File: src/rtl/dmem_access.sv
// dmem_access: M-stage data-access sequencer for the pipelined MIPS core.
// Turns loads/stores into a req/ack transaction on a variable-latency data
// memory port, stalling the pipeline until the access completes.
// Optional feature macro: DMEM_TIMEOUT_EN aborts an access after TIMEOUT
// BUSY cycles without ack (errM set, load result forced to 0).
module dmem_access #(
    parameter int unsigned TIMEOUT = 255
) (
    input  logic        clk,
    input  logic        reset,
    input  logic        memtoregM,
    input  logic        memwriteM,
    input  logic        lbM,
    input  logic [31:0] aluoutM,
    input  logic [31:0] writedataM,
    output logic        stallMem,
    output logic [31:0] readdataM,
    output logic        errM,
    output logic        mem_req,
    output logic        mem_we,
    output logic [31:0] mem_addr,
    output logic [31:0] mem_wdata,
    output logic [3:0]  mem_be,
    input  logic        mem_ack,
    input  logic [31:0] mem_rdata
);

    typedef enum logic [1:0] {IDLE, BUSY, DONE} state_t;

    state_t      state_q, state_d;
    logic        req_q, req_d;
    logic        we_q, we_d;
    logic [31:0] addr_q, addr_d;
    logic [31:0] wdata_q, wdata_d;
    logic [31:0] rdata_q, rdata_d;
    logic        err_q, err_d;
    logic        lb_q, lb_d;
    logic [1:0]  lane_q, lane_d;
    logic        stall;

    logic acc, misal, legal;

`ifdef DMEM_TIMEOUT_EN
    localparam int unsigned CNT_W = $clog2(TIMEOUT + 1);
    localparam logic [CNT_W-1:0] TO_MAX = CNT_W'(TIMEOUT);
    logic [CNT_W-1:0] cnt_q, cnt_d;
`else
    logic unused_timeout;
    assign unused_timeout = (TIMEOUT == 0);
`endif

    // Select the addressed byte lane and sign-extend it for lb.
    function automatic logic [31:0] lb_extend(input logic [31:0] w, input logic [1:0] lane);
        logic [7:0] b;
        b = w[{lane, 3'b000} +: 8];
        return {{24{b[7]}}, b};
    endfunction

    assign acc   = memtoregM | memwriteM;
    assign misal = acc & (aluoutM[1:0] != 2'b00) & ~lbM;
    assign legal = acc & ~misal;

    // Next-state, bus request and stall decode.
    always_comb begin
        state_d = state_q;
        req_d   = req_q;
        we_d    = we_q;
        addr_d  = addr_q;
        wdata_d = wdata_q;
        rdata_d = rdata_q;
        err_d   = err_q;
        lb_d    = lb_q;
        lane_d  = lane_q;
        stall   = 1'b0;
`ifdef DMEM_TIMEOUT_EN
        cnt_d   = cnt_q;
`endif
        case (state_q)
            IDLE: begin
                if (misal) begin
                    // Misaligned word access: flag it and let the pipeline move on.
                    err_d = 1'b1;
                end else if (legal) begin
                    stall   = 1'b1;
                    state_d = BUSY;
                    req_d   = 1'b1;
                    we_d    = memwriteM;
                    addr_d  = {aluoutM[31:2], 2'b00};
                    wdata_d = writedataM;
                    lb_d    = lbM & ~memwriteM;
                    lane_d  = aluoutM[1:0];
                    // Load and store at once is illegal; the store wins.
                    if (memtoregM & memwriteM) err_d = 1'b1;
`ifdef DMEM_TIMEOUT_EN
                    cnt_d   = '0;
`endif
                end
            end
            BUSY: begin
                stall = 1'b1;
                if (mem_ack) begin
                    req_d   = 1'b0;
                    state_d = DONE;
                    if (!we_q) rdata_d = lb_q ? lb_extend(mem_rdata, lane_q) : mem_rdata;
`ifdef DMEM_TIMEOUT_EN
                end else if (cnt_q + 1'b1 == TO_MAX) begin
                    req_d   = 1'b0;
                    state_d = DONE;
                    err_d   = 1'b1;
                    if (!we_q) rdata_d = '0;
                end else begin
                    cnt_d = cnt_q + 1'b1;
`endif
                end
            end
            DONE: begin
                // One unstalled cycle so the pipeline advances past this access.
                state_d = IDLE;
            end
            default: state_d = IDLE;
        endcase
    end

    // State and registered bus outputs; reset abandons any transaction.
    always_ff @(posedge clk or negedge reset) begin
        if (!reset) begin
            state_q <= IDLE;
            req_q   <= 1'b0;
            we_q    <= 1'b0;
            addr_q  <= '0;
            wdata_q <= '0;
            rdata_q <= '0;
            err_q   <= 1'b0;
            lb_q    <= 1'b0;
            lane_q  <= 2'b00;
`ifdef DMEM_TIMEOUT_EN
            cnt_q   <= '0;
`endif
        end else begin
            state_q <= state_d;
            req_q   <= req_d;
            we_q    <= we_d;
            addr_q  <= addr_d;
            wdata_q <= wdata_d;
            rdata_q <= rdata_d;
            err_q   <= err_d;
            lb_q    <= lb_d;
            lane_q  <= lane_d;
`ifdef DMEM_TIMEOUT_EN
            cnt_q   <= cnt_d;
`endif
        end
    end

    // Stall is gated by reset so it drops immediately when reset asserts.
    assign stallMem  = reset & stall;
    assign readdataM = rdata_q;
    assign errM      = err_q;
    assign mem_req   = req_q;
    assign mem_we    = we_q;
    assign mem_addr  = addr_q;
    assign mem_wdata = wdata_q;
    assign mem_be    = 4'b1111;

endmodule

File: config.mk
export PLATFORM = asap7
export DESIGN_NAME = dmem_access
export DESIGN_NICKNAME = d
export VERILOG_FILES = /design/src/rtl/dmem_access.sv
export SDC_FILE = /design/constraint.sdc
export NUM_CORES = 1
export LEC_CHECK = 0
export BUFFER_PORTS_ARGS = -buffer_cell BUFx2_ASAP7_75t_R
export CAP_MARGIN = 20
export CELL_PAD_IN_SITES_DETAIL_PLACEMENT = 1
export CELL_PAD_IN_SITES_GLOBAL_PLACEMENT = 2
export CORE_MARGIN = 1
export CORE_UTILIZATION = 29
export CORNER = BC
export DETAILED_ROUTE_END_ITERATION = 8
export GPL_TIMING_DRIVEN = 0
export PLACE_DENSITY_LB_ADDON = 0.1
export SYNTH_ARGS = -nofsm -noshare
export SYNTH_HDL_FRONTEND = slang
export SYNTH_SLANG_ARGS = --single-unit
File: constraint.sdc
# times in ps, capacitances in fF
create_clock -name clk -period 175 [get_ports clk]
set_clock_uncertainty 15 [all_clocks]
set_input_delay 26.25 -clock clk [delete_from_list [all_inputs] [get_ports clk]]
set_output_delay 26.25 -clock clk [all_outputs]
set_load 0.5 [all_outputs]
File: asap7_excerpts/config.mk
# From asap7/config.mk (excerpt)
# A value set with ?= is a default, which the design's own settings replace.
export DONT_USE_CELLS          = *x1p*_ASAP7* *xp*_ASAP7*
export DONT_USE_CELLS          += SDF* ICG*
export IO_PLACER_H             ?= M4
export IO_PLACER_V             ?= M5
export PLACE_DENSITY ?= 0.60
export MIN_ROUTING_LAYER       ?= M2
export MIN_CLK_ROUTING_LAYER   ?= M4
export MAX_ROUTING_LAYER       ?= M7
File: asap7_excerpts/tech.lef
# From asap7/lef/asap7_tech_1x_201209.lef (excerpt)
LAYER M1
  TYPE ROUTING ;
  DIRECTION VERTICAL ;
  PITCH 0.036 ;
  WIDTH 0.018 ;
END M1
LAYER M2
  TYPE ROUTING ;
  DIRECTION HORIZONTAL ;
  WIDTH 0.018 ;
  PITCH 0.045 0.036 ;
END M2
LAYER M3
  TYPE ROUTING ;
  DIRECTION VERTICAL ;
  PITCH 0.036 ;
  WIDTH 0.018 ;
END M3
LAYER M4
  TYPE ROUTING ;
  DIRECTION HORIZONTAL ;
  PITCH 0.048 ;
  WIDTH 0.024 ;
END M4
LAYER M5
  TYPE ROUTING ;
  DIRECTION VERTICAL ;
  PITCH 0.048 ;
  WIDTH 0.024 ;
END M5
LAYER M6
  TYPE ROUTING ;
  DIRECTION HORIZONTAL ;
  PITCH 0.064 ;
  WIDTH 0.032 ;
END M6
LAYER M7
  TYPE ROUTING ;
  DIRECTION VERTICAL ;
  PITCH 0.064 ;
  WIDTH 0.032 ;
  TYPE ROUTING ;
  DIRECTION VERTICAL ;
END M7
# From asap7/lef/asap7sc7p5t_28_R_1x_220121a.lef (excerpt)
SITE asap7sc7p5t
  CLASS CORE ;
  SIZE 0.054 BY 0.270 ;
END asap7sc7p5t
File: asap7_excerpts/setRC.tcl
# From asap7/setRC.tcl (excerpt)
# Resistance in kohm and capacitance in fF, per um of wire. Final timing uses extracted values instead.
set_layer_rc -layer M2 -resistance 4.62311E-02 -capacitance 1.84542E-01
set_layer_rc -layer M3 -resistance 3.63251E-02 -capacitance 1.53955E-01
set_layer_rc -layer M4 -resistance 2.03083E-02 -capacitance 1.89434E-01
set_layer_rc -layer M5 -resistance 1.93005E-02 -capacitance 1.71593E-01
set_layer_rc -layer M6 -resistance 1.18619E-02 -capacitance 1.76146E-01
set_layer_rc -layer M7 -resistance 1.25311E-02 -capacitance 1.47030E-01
set_wire_rc -signal -resistance 3.23151E-02 -capacitance 1.73323E-01
set_wire_rc -clock -resistance 5.13971E-02 -capacitance 1.44549E-01
File: asap7_excerpts/cells.lib
/* Excerpt of the cell library that the flow read, with its values unchanged. Cells: for some kinds
   of gate, the type with the most total area after synthesis (run 1). It also covers part of the
   worst setup path after layout (run 1). Some of that path's arcs have their delay table, in full.
   Where several tables fit an arc's edges, the slowest sets its delay; tables that set no delay on
   this path are left out. Units and nominal conditions, the same in each file, are given once.
   Other cells, attributes and tables are omitted. */
/* asap7/lib/NLDM/asap7sc7p5t_INVBUF_RVT_FF_nldm_220122.lib.gz */
library (asap7sc7p5t_INVBUF_RVT_FF_nldm_211120) {
  delay_model : table_lookup;
  capacitive_load_unit (1,ff);
  leakage_power_unit : "1pW";
  time_unit : "1ps";
  voltage_unit : "1V";
  input_threshold_pct_fall : 50;
  input_threshold_pct_rise : 50;
  nom_temperature : 0;
  nom_voltage : 0.77;
  output_threshold_pct_fall : 50;
  output_threshold_pct_rise : 50;
  slew_lower_threshold_pct_fall : 10;
  slew_lower_threshold_pct_rise : 10;
  slew_upper_threshold_pct_fall : 90;
  slew_upper_threshold_pct_rise : 90;
  operating_conditions (PVT_0P77V_0C) {
    process : 1;
    temperature : 0;
    voltage : 0.77;
  }
  lu_table_template (delay_template_7x7_x1) {
    variable_1 : input_net_transition;
    variable_2 : total_output_net_capacitance;
  }
  cell (BUFx3_ASAP7_75t_R) {
    area : 0.08748;
    pin (Y) {
      direction : output;
      function : "A";
      max_capacitance : 92.16;
      timing () {
        related_pin : "A";
        timing_sense : positive_unate;
        timing_type : combinational;
        cell_fall (delay_template_7x7_x1) {
          index_1 ("5, 10, 20, 40, 80, 160, 320");
          index_2 ("1.44, 2.88, 5.76, 11.52, 23.04, 46.08, 92.16");
          values ( \
            "12.1753, 13.7857, 16.5021, 21.2998, 30.376, 48.2728, 83.9723", \
            "13.7892, 15.4008, 18.1104, 22.91, 31.9999, 49.9048, 85.5989", \
            "16.8735, 18.4813, 21.196, 26.0084, 35.091, 52.977, 88.6855", \
            "21.4569, 23.1935, 26.0286, 30.9357, 40.0614, 57.9568, 93.6266", \
            "27.9178, 29.7985, 32.795, 37.8172, 47.0131, 64.9496, 100.498", \
            "36.7644, 38.8452, 42.1467, 47.4446, 56.6964, 74.5096, 110.114", \
            "49.6091, 51.953, 55.6697, 61.3955, 71.0156, 88.8578, 124.479" \
          );
        }
      }
    }
    pin (A) {
      direction : input;
      capacitance : 0.693513;
    }
  }
  cell (INVx1_ASAP7_75t_R) {
    area : 0.04374;
    leakage_power () {
      value : 32.6162;
    }
    pin (Y) {
      direction : output;
      function : "!A";
      max_capacitance : 46.08;
    }
    pin (A) {
      direction : input;
      capacitance : 0.683716;
    }
  }
}
/* asap7/lib/NLDM/asap7sc7p5t_OA_RVT_FF_nldm_211120.lib.gz */
library (asap7sc7p5t_OA_RVT_FF_nldm_211120) {
  lu_table_template (delay_template_7x7_x1) {
    variable_1 : input_net_transition;
    variable_2 : total_output_net_capacitance;
  }
  cell (OA211x2_ASAP7_75t_R) {
    area : 0.11664;
    pin (Y) {
      direction : output;
      function : "(A1 * B * C) + (A2 * B * C)";
      max_capacitance : 92.16;
      timing () {
        related_pin : "C";
        timing_sense : positive_unate;
        timing_type : combinational;
        when : "(A1 * A2 * B)";
        cell_fall (delay_template_7x7_x1) {
          index_1 ("5, 10, 20, 40, 80, 160, 320");
          index_2 ("1.44, 2.88, 5.76, 11.52, 23.04, 46.08, 92.16");
          values ( \
            "27.1437, 30.0481, 34.6625, 42.3958, 56.3538, 83.3534, 137.074", \
            "28.6706, 31.5883, 36.2155, 43.9349, 57.895, 84.929, 138.605", \
            "31.9513, 34.8739, 39.486, 47.2416, 61.2327, 88.2592, 141.959", \
            "39.046, 41.9706, 46.5695, 54.2892, 68.2576, 95.2904, 148.977", \
            "51.105, 54.2167, 59.0118, 66.8086, 80.8461, 107.709, 161.442", \
            "68.6112, 72.0345, 77.2663, 85.5249, 99.8177, 126.838, 180.398", \
            "94.7547, 98.6063, 104.514, 113.382, 128.08, 155.176, 208.584" \
          );
        }
      }
    }
    pin (A1) {
      direction : input;
      capacitance : 0.541166;
    }
    pin (A2) {
      direction : input;
      capacitance : 0.570419;
    }
    pin (B) {
      direction : input;
      capacitance : 0.437017;
    }
    pin (C) {
      direction : input;
      capacitance : 0.447261;
    }
  }
}
/* asap7/lib/NLDM/asap7sc7p5t_SIMPLE_RVT_FF_nldm_211120.lib.gz */
library (asap7sc7p5t_SIMPLE_RVT_FF_nldm_250407) {
  cell (AND2x2_ASAP7_75t_R) {
    area : 0.08748;
    cell_leakage_power : 91.3895;
    leakage_power () {
      value : 91.3895;
    }
    pin (Y) {
      direction : output;
      function : "(A * B)";
      max_capacitance : 92.16;
    }
    pin (A) {
      direction : input;
      capacitance : 0.565527;
    }
    pin (B) {
      direction : input;
      capacitance : 0.577011;
    }
  }
}
/* asap7/lib/NLDM/asap7sc7p5t_SEQ_RVT_FF_nldm_220123.lib */
library (asap7sc7p5t_SEQ_RVT_FF_nldm_220123) {
  lu_table_template (delay_template_7x7) {
    variable_1 : input_net_transition;
    variable_2 : total_output_net_capacitance;
  }
  cell (DFFASRHQNx1_ASAP7_75t_R) {
    area : 0.37908;
    leakage_power () {
      value : 190.671;
    }
    pin (QN) {
      direction : output;
      function : "IQN";
      max_capacitance : 46.08;
      timing () {
        related_pin : "CLK";
        timing_sense : non_unate;
        timing_type : rising_edge;
        cell_fall (delay_template_7x7) {
          index_1 ("5, 10, 20, 40, 80, 160, 320");
          index_2 ("0.72, 1.44, 2.88, 5.76, 11.52, 23.04, 46.08");
          values ( \
            "36.5224, 40.4407, 46.7566, 56.3899, 71.9257, 99.6584, 153.253", \
            "38.0546, 41.9779, 48.2945, 57.9249, 73.4601, 101.169, 154.744", \
            "40.8568, 44.7739, 51.0991, 60.73, 76.2625, 103.966, 157.508", \
            "45.0069, 48.9207, 55.2367, 64.8754, 80.4174, 108.155, 161.747", \
            "50.5199, 54.4289, 60.7485, 70.3828, 85.9414, 113.695, 167.257", \
            "57.7569, 61.6462, 67.9493, 77.5765, 93.1119, 120.851, 174.49", \
            "66.8251, 70.6945, 76.9778, 86.5942, 102.135, 129.85, 183.41" \
          );
        }
      }
    }
    pin (CLK) {
      direction : input;
      capacitance : 0.503152;
    }
    pin (D) {
      direction : input;
      capacitance : 0.623429;
    }
    pin (RESETN) {
      direction : input;
      capacitance : 0.802909;
    }
    pin (SETN) {
      direction : input;
      capacitance : 1.16446;
    }
    ff (IQN,IQNN) {
      clear : "!SETN";
      clocked_on : "CLK";
      next_state : "!D";
      preset : "!RESETN";
    }
  }
}
## The excerpt's cells in the synthesized netlist (run 1)

Instances and area:

| library cell | number | area (um^2) |
|---|---|---|
| DFFASRHQNx1 | 102 | 38.666 |
| AND2x2 | 68 | 5.949 |
| INVx1 | 116 | 5.074 |
| OA211x2 | 15 | 1.750 |
| BUFx3 | 9 | 0.787 |
| other types (18) | 202 | 21.097 |
| all cells | 512 | 73.323 |

## Slew, load and delay along the final worst setup path (run 1)

Extracted parasitics: loads include the wires, and delays are computed at the effective capacitance, not at the whole load.

| launch | value |
|---|---|
| kind | reg-to-output |
| launch clock arrival | 48.3 ps |

Arc by arc:

| library cell | pins | edges | wire delay to the input (ps) | input transition (ps) | fanout | output load (fF) | cell delay (ps) | output arrival (ps) |
|---|---|---|---|---|---|---|---|---|
| DFFASRHQNx1 | CLK->QN | rise->fall | 0.0 | 21.5 | 2 | 1.65 | 46.0 | 94.3 |
| OA211x2 | C->Y | fall->fall | 0.2 | 20.5 | 2 | 1.61 | 32.4 | 126.9 |
| OA21x2 | B->Y | fall->fall | 0.1 | 11.6 | 3 | 5.09 | 19.1 | 146.2 |
| BUFx12f | A->Y | fall->fall | 1.2 | 18.6 | 2 | 1.93 | 15.3 | 162.7 |
| OA21x2 | A2->Y | fall->fall | 0.1 | 4.9 | 1 | 0.78 | 15.7 | 178.5 |
| BUFx3 | A->Y | fall->fall | 0.1 | 6.3 | 1 | 1.38 | 12.5 | 191.1 |

| end of the path | value |
|---|---|
| arrival | 191.3 ps |
| required time | 133.8 ps |
| slack | -57.6 ps |

==> results by group, run 1 <==
Worst setup path
  • Family with the most delay on the worst path: compound AO/OA/AOI/OAI gates
  • Worst r2r src: state_q[1]
  • Crit Path Class: register to output port
  • R2r setup slk: -29 ps
  • Largest stage delay, worst path: around 46 ps
  • CP Launch Point: state_q[1]
  • CP Launch Type: register
  • CP Capture Type: output port
  • R2R cell count: 7
  • Critical path arrival: roughly 190 ps
  • Setup crit end: stallMem
  • Reg2reg end: mem_addr[9]
  • CP most frequent cell: OA21x2
  • Worst path required time: between 100 and 150 ps
  • CP Depth: 5
  • WP buf/inv: 2
  • Worst-path fanout max: 3
  • Slowest stage cell on the critical path: DFFASRHQNx1
  • Worst-path cell chain: OA211x2, OA21x2, BUFx12f, OA21x2, BUFx3

Synthesis
  • Most numerous cell in the Yosys netlist: INVx1
  • Post-Syn Instances: around 500
  • Post-synth top flop: DFFASRHQNx1
  • Mapped cell area: approximately 73 um^2
  • Top cells by count, synth: INVx1 (116), DFFASRHQNx1 (102), AND2x2 (68)
  • Mean Syn Cell Area: 0.1432 um^2
  • Synth area leaders: DFFASRHQNx1 (53%), AND2x2 (8.1%), INVx1 (6.9%), AOI22x1 (6.6%), AOI21x1 (5.2%)
  • Synth Warn #: 1
  • Yosys cell types: 23
  • Cell taking the most area after synthesis: DFFASRHQNx1
  • FFs w/ async S/R, synth: between 90% and 100%
  • Synth Register Bits: between 100 and 150
  • Seq/Total Area, Yosys: between 50% and 60%
  • Synth top area share: a little over half

Run status
  • Status: finished, violations left
  • Failing checks: negative hold slack, negative setup slack

Power and ir drop
  • Max rail drop VDD: between 0.01 and 0.015 V
  • Total power: about 5.2 mW
  • PD cells: between 40000 and 50000 nW/um^2
  • LEAKAGE: around 76 nW

Min path
  • Hold crit path type: input pin to register
  • Hold_sp: mem_rdata[10]

Global route
  • GR Overflow Total: 0
  • All-layer global routing usage: under 10%
  • First-pass GRT wire length: ~3600 um
  • Vias in the first global route: between 7000 and 8000
  • Largest net degree at the start of global routing: 40

Layout
  • Antenna cells: 0
  • Layout Utilization: roughly 52%
  • Fill cells: about 1900
  • Area growth syn-to-layout: 76.85%
  • Ratio of cells with drive above 1 in the final layout: 59.88%
  • Multi-input gate area: approximately 30 um^2
  • Register Area: about 39 um^2
  • Final #Nets: approximately 1200

Clock network
  • Clock sinks: 102
  • CTS tree: done
  • H-tree Lvls: 3
  • Worst-case clock buffer depth: 2
  • CTS root buffer: BUFx4
  • Clock Latency Late Sink: 49 ps
  • Num CTS Buffers: 9
  • Clk slew on worst S/H paths: approximately 25 ps

Timing
  • Least-Margin Pin Slew: approximately 95 ps
  • Max-slew violations: 0
  • Final worst slack: -57.59 ps
  • Period utilization: 132.9%
  • Post-layout min period: around 230 ps
  • Hold slack final: -0.03462 ps
  • Slew headroom: a little over two thirds
  • Final Setup Violations: 100
  • RSZ-0062 raised after global routing: true
  • Hold Vio Cnt, Final: 1
  • FMAX: ~4300 MHz

Detailed routing
  • 1st-pass router iterations: 4
  • Antenna Nets Post-Route: 0
  • Vias: between 7000 and 8000
  • Routed WL: 2417 um
  • Residual DRC: 0
  • Wire per inst: between 1.5 and 2 um
  • DRC marker count from the first detailed-route iteration: between 70 and 80
  • Vias per cell: ~5.6

Floorplan
  • DIE WIDTH: about 18 um
  • # IOs: approximately 210
  • Die Footprint: roughly 320 um^2
  • Core area: approximately 250 um^2
  • Site row count: between 50 and 60
  • Die height: ~18 um
  • Starting Density: between 20% and 30%

Place
  • RePlAce Congestion: around 0.55
  • Pre-CTS setup slack: -40.40 ps
  • Input/output buffers: slightly below 200
  • DP Wirelength: ~1600 um

Job
  • Max-Cap Viols: 0
worst min path at each step:
stage	cells after the start	slack, ps	to
4_1_cts	3	-18	lane_q[0]
6_report	5	-0.03	readdataM[10]
2_1_floorplan	0	-6	errM
3_5_place_dp	1	24	readdataM[6]
3_3_place_gp	1	23	readdataM[29]
5_1_grt	5	-1	readdataM[10]
cell type report:
| class | instances | area share (%) |
|---|---|---|
| Tie cell | 108 | 3.643 |
| Clock inverter | 2 | 0.1462 |
| Timing Repair Buffer | 513 | 31.63 |
| Inverter | 118 | 4.048 |
| Buffer | 36 | 4.149 |
| Clock buffer | 13 | 1.136 |
| Sequential cell | 102 | 29.82 |
| Tap cell | 116 | 2.608 |
| Multi-Input combinational cell | 252 | 22.82 |
tightest hold or removal path, delay by kind of cell:
kind / cells / cell delay (ps)
AO/OA/AOI/OAI: 2 / 17
buffers and inverters: 3 / 37
metal layers:
layer | share of wire, % | global-route usage (%) | wire length [um] | vias to the layer above
M5 | 4.0 | 2.605 | 96 | 0
M2 | 37 | 18.17 | 892 | 3826
M3 | 51 | 18.69 | 1239 | 355
M7 | 0 | 0 | 0 | -
M6 | 0 | 0 | 0 | 0
M1 | - | - | - | 2744
M4 | 7.8 | 3.007 | 188 | 120
report_power, final:
| part | total (mW) | switching, mW | internal [mW] |
|---|---|---|---|
| registers | 1.70 | 0.210 | 1.49 |
| clock network | 0.511 | 0.300 | 0.211 |
| logic | 3.00 | 1.22 | 1.78 |
flip-flops by register name (all words and copies together) (netlist names):
register   cells
mem_wdata     32
state_q        2
mem_we         1
lb_q           1
lane_q         2
readdataM     32
mem_req        1
errM           1
mem_addr      30
metrics by stage:
step,TNS (ps),std cells,hold slack (ps),cell area [um^2]
2_1_floorplan,-483.3,618,-5.654,80.20
3_3_place_gp,-1641,933,23.41,98.09
3_5_place_dp,-1662,935,23.60,98.74
4_1_cts,-2395,1184,-17.51,123.3
5_1_grt,-2758,1260,-0.9787,129.7
6_report,-2049,1260,-0.03462,129.7
cell usage in the layout (no fill, tap or decap), drive strengths merged:
| cell type | instances |
|---|---|
| BUF | 562 |
| INV | 120 |
| TIEHI | 106 |
| DFFASRHQN | 102 |
| AO21 | 70 |
| AND2 | 68 |
| AOI21 | 33 |
| AOI22 | 33 |
| OA211 | 15 |
| NAND2 | 14 |
| OR3 | 7 |
| AND3 | 4 |
| NOR2 | 3 |
| OA21 | 2 |
| TIELO | 2 |
| OR4 | 1 |
| OAI21 | 1 |
| MAJ | 1 |
repair_timing:
item / 4_1_cts / 5_1_grt
setup buffers: 23 / 2
pin swaps: 26 / 9
gates cloned: 13 / 2
endpoints found under the setup margin: 100 / 101
endpoints found under the hold margin: 134 / 74
gates resized for setup: 116 / 15
hold buffers: 198 / 77
kinds of logic after synthesis:
logic type                 synth area share [%]
other                                    0.1193
DFF                                       52.73
buffers and inverters                     11.79
and+or+nand+nor                           11.59
adders and majority gates                0.1790
AOI/OAI and AO/OA                         23.58
(Power assumes the default switching activity.)
==> run 2: changes to the inputs <==
Settings changed: TNS_END_PERCENT from default to 20.
==> run 2 against run 1 <==
Net effect: the flow finishes with violations (negative setup slack); utilization shrank 2.4 points; register-to-register slack got worse by 12 ps; largest power group unchanged; via count fell by 0.34%; first-iteration DRC count grew 3.8%; final cell count shrank 1.0%; count of clock-buffer cells in the layout is 2 lower; die area stayed put; worst hold slack gained 0.82 ps; sequential cell count is the same; critical path type unchanged; design area fell by 4.6%.
==> results by group, run 2 (synthesis gave the netlist of run 1 again) <==
Clock network
  • Worst-case clock buffer depth: 2
  • Num CTS Buffers: 9
  • H-tree Lvls: 3
  • CTS tree: done
  • Clk slew on worst S/H paths: 24 ps
  • CTS root buffer: BUFx4
  • Clock Latency Late Sink: 50 ps
  • Clock sinks: 102

Floorplan
  • Die Footprint: approximately 320 um^2
  • Die height: between 15 and 20 um
  • Site row count: 58
  • DIE WIDTH: ~18 um
  • Core area: 247.8 um^2
  • Starting Density: about 30%
  • # IOs: 206

Detailed routing
  • M2 Wirelength: approximately 890 um
  • WL M3: about 1200 um
  • Vias: 7021
  • Wire per inst: ~1.9 um
  • DRC marker count from the first detailed-route iteration: 82
  • Vias per cell: 5.630
  • WL M4: approximately 210 um
  • Routed WL: approximately 2400 um
  • Max layer used: M5
  • 1st-pass router iterations: 2
  • Residual DRC: 0
  • Antenna Nets Post-Route: 0

Place
  • RePlAce Congestion: 0.5516
  • DP Wirelength: about 1600 um
  • Input/output buffers: 199

Power and ir drop
  • Clock Power Share: approximately a tenth
  • Seq pwr share: 35.0%
  • Comb pwr share: between 50% and 60%
  • PD cells: 39240 nW/um^2
  • Cell-internal power: approximately 3.2 mW
  • Total power: between 4 and 5 mW
  • Max rail drop VDD: between 0.008 and 0.009 V
  • Switch Pwr: 1.662 mW
  • Switching share of power: about a third
  • LEAKAGE: ~66 nW

Global route
  • All-layer global routing usage: approximately 8.4%
  • Largest net degree at the start of global routing: 42
  • Vias in the first global route: 6790
  • First-pass GRT wire length: ~3500 um
  • GR Overflow Total: 0

Job
  • Max-Cap Viols: 0

Timing
  • Slew headroom: around three quarters
  • Max-slew violations: 0
  • Hold Vio Cnt, Final: 0
  • Setup_tns: -2643 ps
  • Final worst slack: -59.33 ps
  • RSZ-0062 raised after global routing: true
  • Post-layout min period: around 230 ps
  • Period utilization: 133.9%
  • Least-Margin Pin Slew: just over 80 ps
  • FMAX: approximately 4300 MHz
  • Final Setup Violations: 99

Worst setup path
  • CP Capture Type: output port
  • Critical path arrival: 193 ps
  • Worst-path fanout max: 3
  • R2R cell count: 9
  • CP Launch Type: register
  • Crit Path Class: register to output port
  • Worst path required time: roughly 130 ps

Run status
  • Status: finished, violations left
  • Failing checks: negative setup slack

Layout
  • Antenna cells: 0
  • Area growth syn-to-layout: 68.78%
  • Most frequent cells in the layout: BUFx2 (493), INVx1 (116), TIEHIx1 (106)
  • Ratio of cells with drive above 1 in the final layout: between 50 and 60%
  • Commonest non-fill, non-tap cell in the layout: BUFx2
  • Final #Nets: between 1000 and 1500
  • Layout Utilization: roughly 50%

Min path
  • Hold crit path type: input pin to register
  • WHS Path Cells: 5
-- run 2: cell count changes in the layout (fill, tap and decap cells not counted), sizes merged --
cell	delta
BUF	-16
CKINVDC	+1
INV	+2
-- run 2: stage by stage --
| stage | hold slack (ps) | instances | worst slack (ps) | cell area [um^2] |
|---|---|---|---|---|
| floorplan | -5.654 | 618 | -14.15 | 79.10 |
| global placement | 23.36 | 933 | -97.63 | 96.99 |
| detailed placement | 23.58 | 935 | -40.61 | 97.63 |
| CTS | -22.11 | 1156 | -68.77 | 115.6 |
| global route | -0.1011 | 1247 | -66.61 | 123.8 |
| finish | 0.7892 | 1247 | -59.33 | 123.8 |
-- run 2: final timing paths --
| check | start | to | slack, ps |
|---|---|---|---|
| min reg2reg | readdataM[31] | readdataM[31] | 23 |
| min in group asynchronous | reset | mem_addr[22] | 3 |
| min | mem_rdata[0] | readdataM[0] | 0.8 |
| max in group asynchronous | reset | mem_addr[18] | 96 |
| max reg2reg | state_q[1] | mem_addr[24] | -41 |
| max | state_q[1] | stallMem | -59 |
-- run 2: routing by layer --
layer / global-route usage (%) / vias up
M3: 17.20 / 402
M1: - / 2717
M4: 3.543 / 121
M2: 17.86 / 3781
M6: 0 / 0
M7: 0 / -
M5: 2.832 / 0
-- run 2: power by group through the flow --
stage                     Sequential, mW  Combinational (mW)  Clock, mW
after floorplan                     1.70                1.59          0
after global placement              1.73                2.29          0
after global routing                1.72                2.78      0.544
after detailed placement            1.73                2.31          0
after CTS                           1.70                2.51      0.524
final                               1.70                2.65      0.513
-- run 2: timing repair --
action                                  in CTS  in global routing
gates cloned                                 3                  0
setup buffers                                8                  8
hold buffers                               194                 85
pin swaps                                   17                  4
endpoints found under the hold margin      126                 79
endpoints found under the setup margin     100                100
resized for setup                           27                 27
-- run 2: worst max-delay path, stage by stage (launching register included) --
cell and delay (ps):
DFFASRHQNx1 46, OA211x2 33, OA21x2 19, BUFx12f 15
OA21x2 16, BUFx3 12
-- run 2: layout make-up --
class | count | area (um^2)
multi-input combinational | 252 | 27.44
tie | 108 | 4.724
clock inverter | 5 | 0.7290
fill | 1850 | 124.0
sequential | 102 | 38.67
buffer | 37 | 4.709
timing repair buffer | 498 | 37.72
clock buffer | 11 | 1.166
inverter | 118 | 5.220
tap | 116 | 3.383
==> run 3: changes to the inputs <==
Settings changed: CORE_MARGIN 1 to 0.75.
==> run 3 against run 2 <==
Net effect: the run still ends with negative setup slack unresolved; setup slack got worse by 6.4 ps; critical endpoint unchanged; sequential share of layout area increased by 0.096 points; wire length decreased by 3.7%; design area decreased by 0.31%; sequential cell count unchanged; total power decreased by 0.54%; count of clock-buffer cells in the layout unchanged.
==> results by group, run 3 (synthesis gave the netlist of run 1 again) <==
Worst setup path
  • Worst path required time: about 130 ps
  • CP most frequent cell: OA21x2
  • CP Launch Type: register
  • Critical path arrival: 199 ps
  • Crit Path Class: register to output port
  • Worst-path fanout max: 2
  • Worst-path cell chain: OA211x2, OA21x2, BUFx6f, BUFx12f, OA21x2, BUFx3
  • CP Capture Type: output port
  • Largest stage delay, worst path: 46 ps
  • Slowest stage cell on the critical path: DFFASRHQNx1

Timing
  • Setup_tns: -2572 ps
  • Final worst slack: -65.72 ps
  • Period utilization: 137.6%
  • Slew headroom: 77.83%
  • Max-slew violations: 0
  • RSZ-0062 raised after global routing: true
  • Hold Vio Cnt, Final: 0
  • Least-Margin Pin Slew: slightly above 70 ps
  • FMAX: slightly above 4000 MHz
  • Final Setup Violations: roughly 100
  • Post-layout min period: roughly 240 ps

Place
  • DP Wirelength: about 1500 um
  • RePlAce Congestion: 0.5300
  • Input/output buffers: roughly 200
  • Post-placement cell count: a little over 900

Run status
  • Failing checks: negative setup slack
  • Status: finished, violations left

Power and ir drop
  • Max rail drop VDD: 0.009939 V
  • LEAKAGE: roughly 65 nW
  • PD cells: 39150 nW/um^2

Clock network
  • Num CTS Buffers: 9
  • Clock sinks: 102
  • CTS root buffer: BUFx4
  • Clk slew on worst S/H paths: between 20 and 25 ps
  • Clock Latency Late Sink: 50 ps
  • Worst-case clock buffer depth: 2
  • H-tree Lvls: 3
  • CTS tree: done

Layout
  • Commonest non-fill, non-tap cell in the layout: BUFx2
  • Post-Layout Cell Count: approximately 1200
  • Final #Nets: 1227
  • Ratio of cells with drive above 1 in the final layout: between 50% and 60%
  • Antenna cells: 0
  • Area growth syn-to-layout: 68.26%
  • Most frequent cells in the layout: BUFx2 (496), INVx1 (116), TIEHIx1 (106)

Global route
  • Largest net degree at the start of global routing: slightly above 40
  • GR Overflow Total: 0
  • First-pass GRT wire length: about 3400 um
  • All-layer global routing usage: 8.801%
  • Vias in the first global route: approximately 7000

Min path
  • Hold crit path type: input pin to register

Job
  • Max-Cap Viols: 0

Detailed routing
  • Vias per cell: 5.578
  • 1st-pass router iterations: 4
  • Residual DRC: 0
  • Routed WL: ~2300 um
  • Wire per inst: ~1.8 um
  • DRC marker count from the first detailed-route iteration: 89
  • Antenna Nets Post-Route: 0
  • Vias: 6950

Floorplan
  • # IOs: just over 200
  • Die Footprint: ~300 um^2
  • Starting Density: between 20% and 30%
  • DIE WIDTH: between 15 and 20 um
  • Core area: roughly 250 um^2
  • Site row count: 58
  • Die height: between 15 and 20 um
==> run 3: changes by cell type in the layout (fill, tap and decap cells not counted), sizes merged <==
cell,before,now
BUF,546,545
==> run 3: timing repair <==
item / CTS / global route
pin swaps: 14 / 16
setup buffers: 9 / 3
gates cloned: 2 / 2
setup endpoints to repair: 100 / 100
hold buffers: 194 / 86
gates resized for setup: 22 / 29
endpoints found under the hold margin: 127 / 80
==> run 3: critical path: cells and delay by family (launching register included) <==
kind	cells	cell delay, ps
compound gates	3	64
buf+inv	3	38
flops	1	46
==> run 3: final cells by class <==
| cell class | instances | area (um^2) |
|---|---|---|
| plain buffers | 37 | 4.272 |
| repair buffers | 497 | 37.62 |
| clock buffers | 11 | 1.166 |
| clock inverters | 5 | 0.7144 |
| multi-input cells | 252 | 27.61 |
| tie cells | 108 | 4.724 |
| well taps | 116 | 3.383 |
| fillers | 1863 | 125.2 |
| flip-flops and latches | 102 | 38.67 |
| inverters | 118 | 5.220 |
==> run 3: path summary, 6_finish.rpt <==
kind	startpoint	to	slack, ps	cells after the start
setup / recovery	state_q[1]	stallMem	-66	6
hold / removal	mem_rdata[10]	readdataM[10]	2	5
setup reg to reg	state_q[1]	mem_addr[18]	-34	8
hold reg to reg	readdataM[16]	readdataM[16]	24	1
max in group asynchronous	reset	mem_addr[29]	93	5
min in group asynchronous	reset	mem_wdata[0]	3	4
==> run 3: where the power goes <==
group	internal, mW	total, mW	leakage (nW)	switching (mW)
registers	1.49	1.70	12.0	0.205
clock network	0.181	0.504	1.27	0.323
logic	1.51	2.63	51.5	1.12
==> run 3: layer usage <==
layer	share of wire (%)	GRT usage [%]	wire, um
M4	8.4	3.073	190
M3	50	18.80	1140
M7	0	0	0
M6	0	0	0
M5	3.8	2.500	86
M2	38	18.54	854
==> run 3: per-stage QoR <==
step / power (mW) / instance area, um^2 / util (%) / hold WS, ps / setup slack (ps)
after detailed placement: 4.042 / 97.63 / 39.27 / 23.36 / -42.21
after floorplan: 3.298 / 79.10 / - / -5.654 / -14.15
final: 4.830 / 123.4 / 49.62 / 1.858 / -65.72
after CTS: 4.711 / 115.4 / 46.41 / -22.27 / -70.68
after global routing: 5.043 / 123.4 / 49.62 / 0.07004 / -74.17
after global placement: 4.013 / 96.99 / 39.01 / 23.41 / -94.15
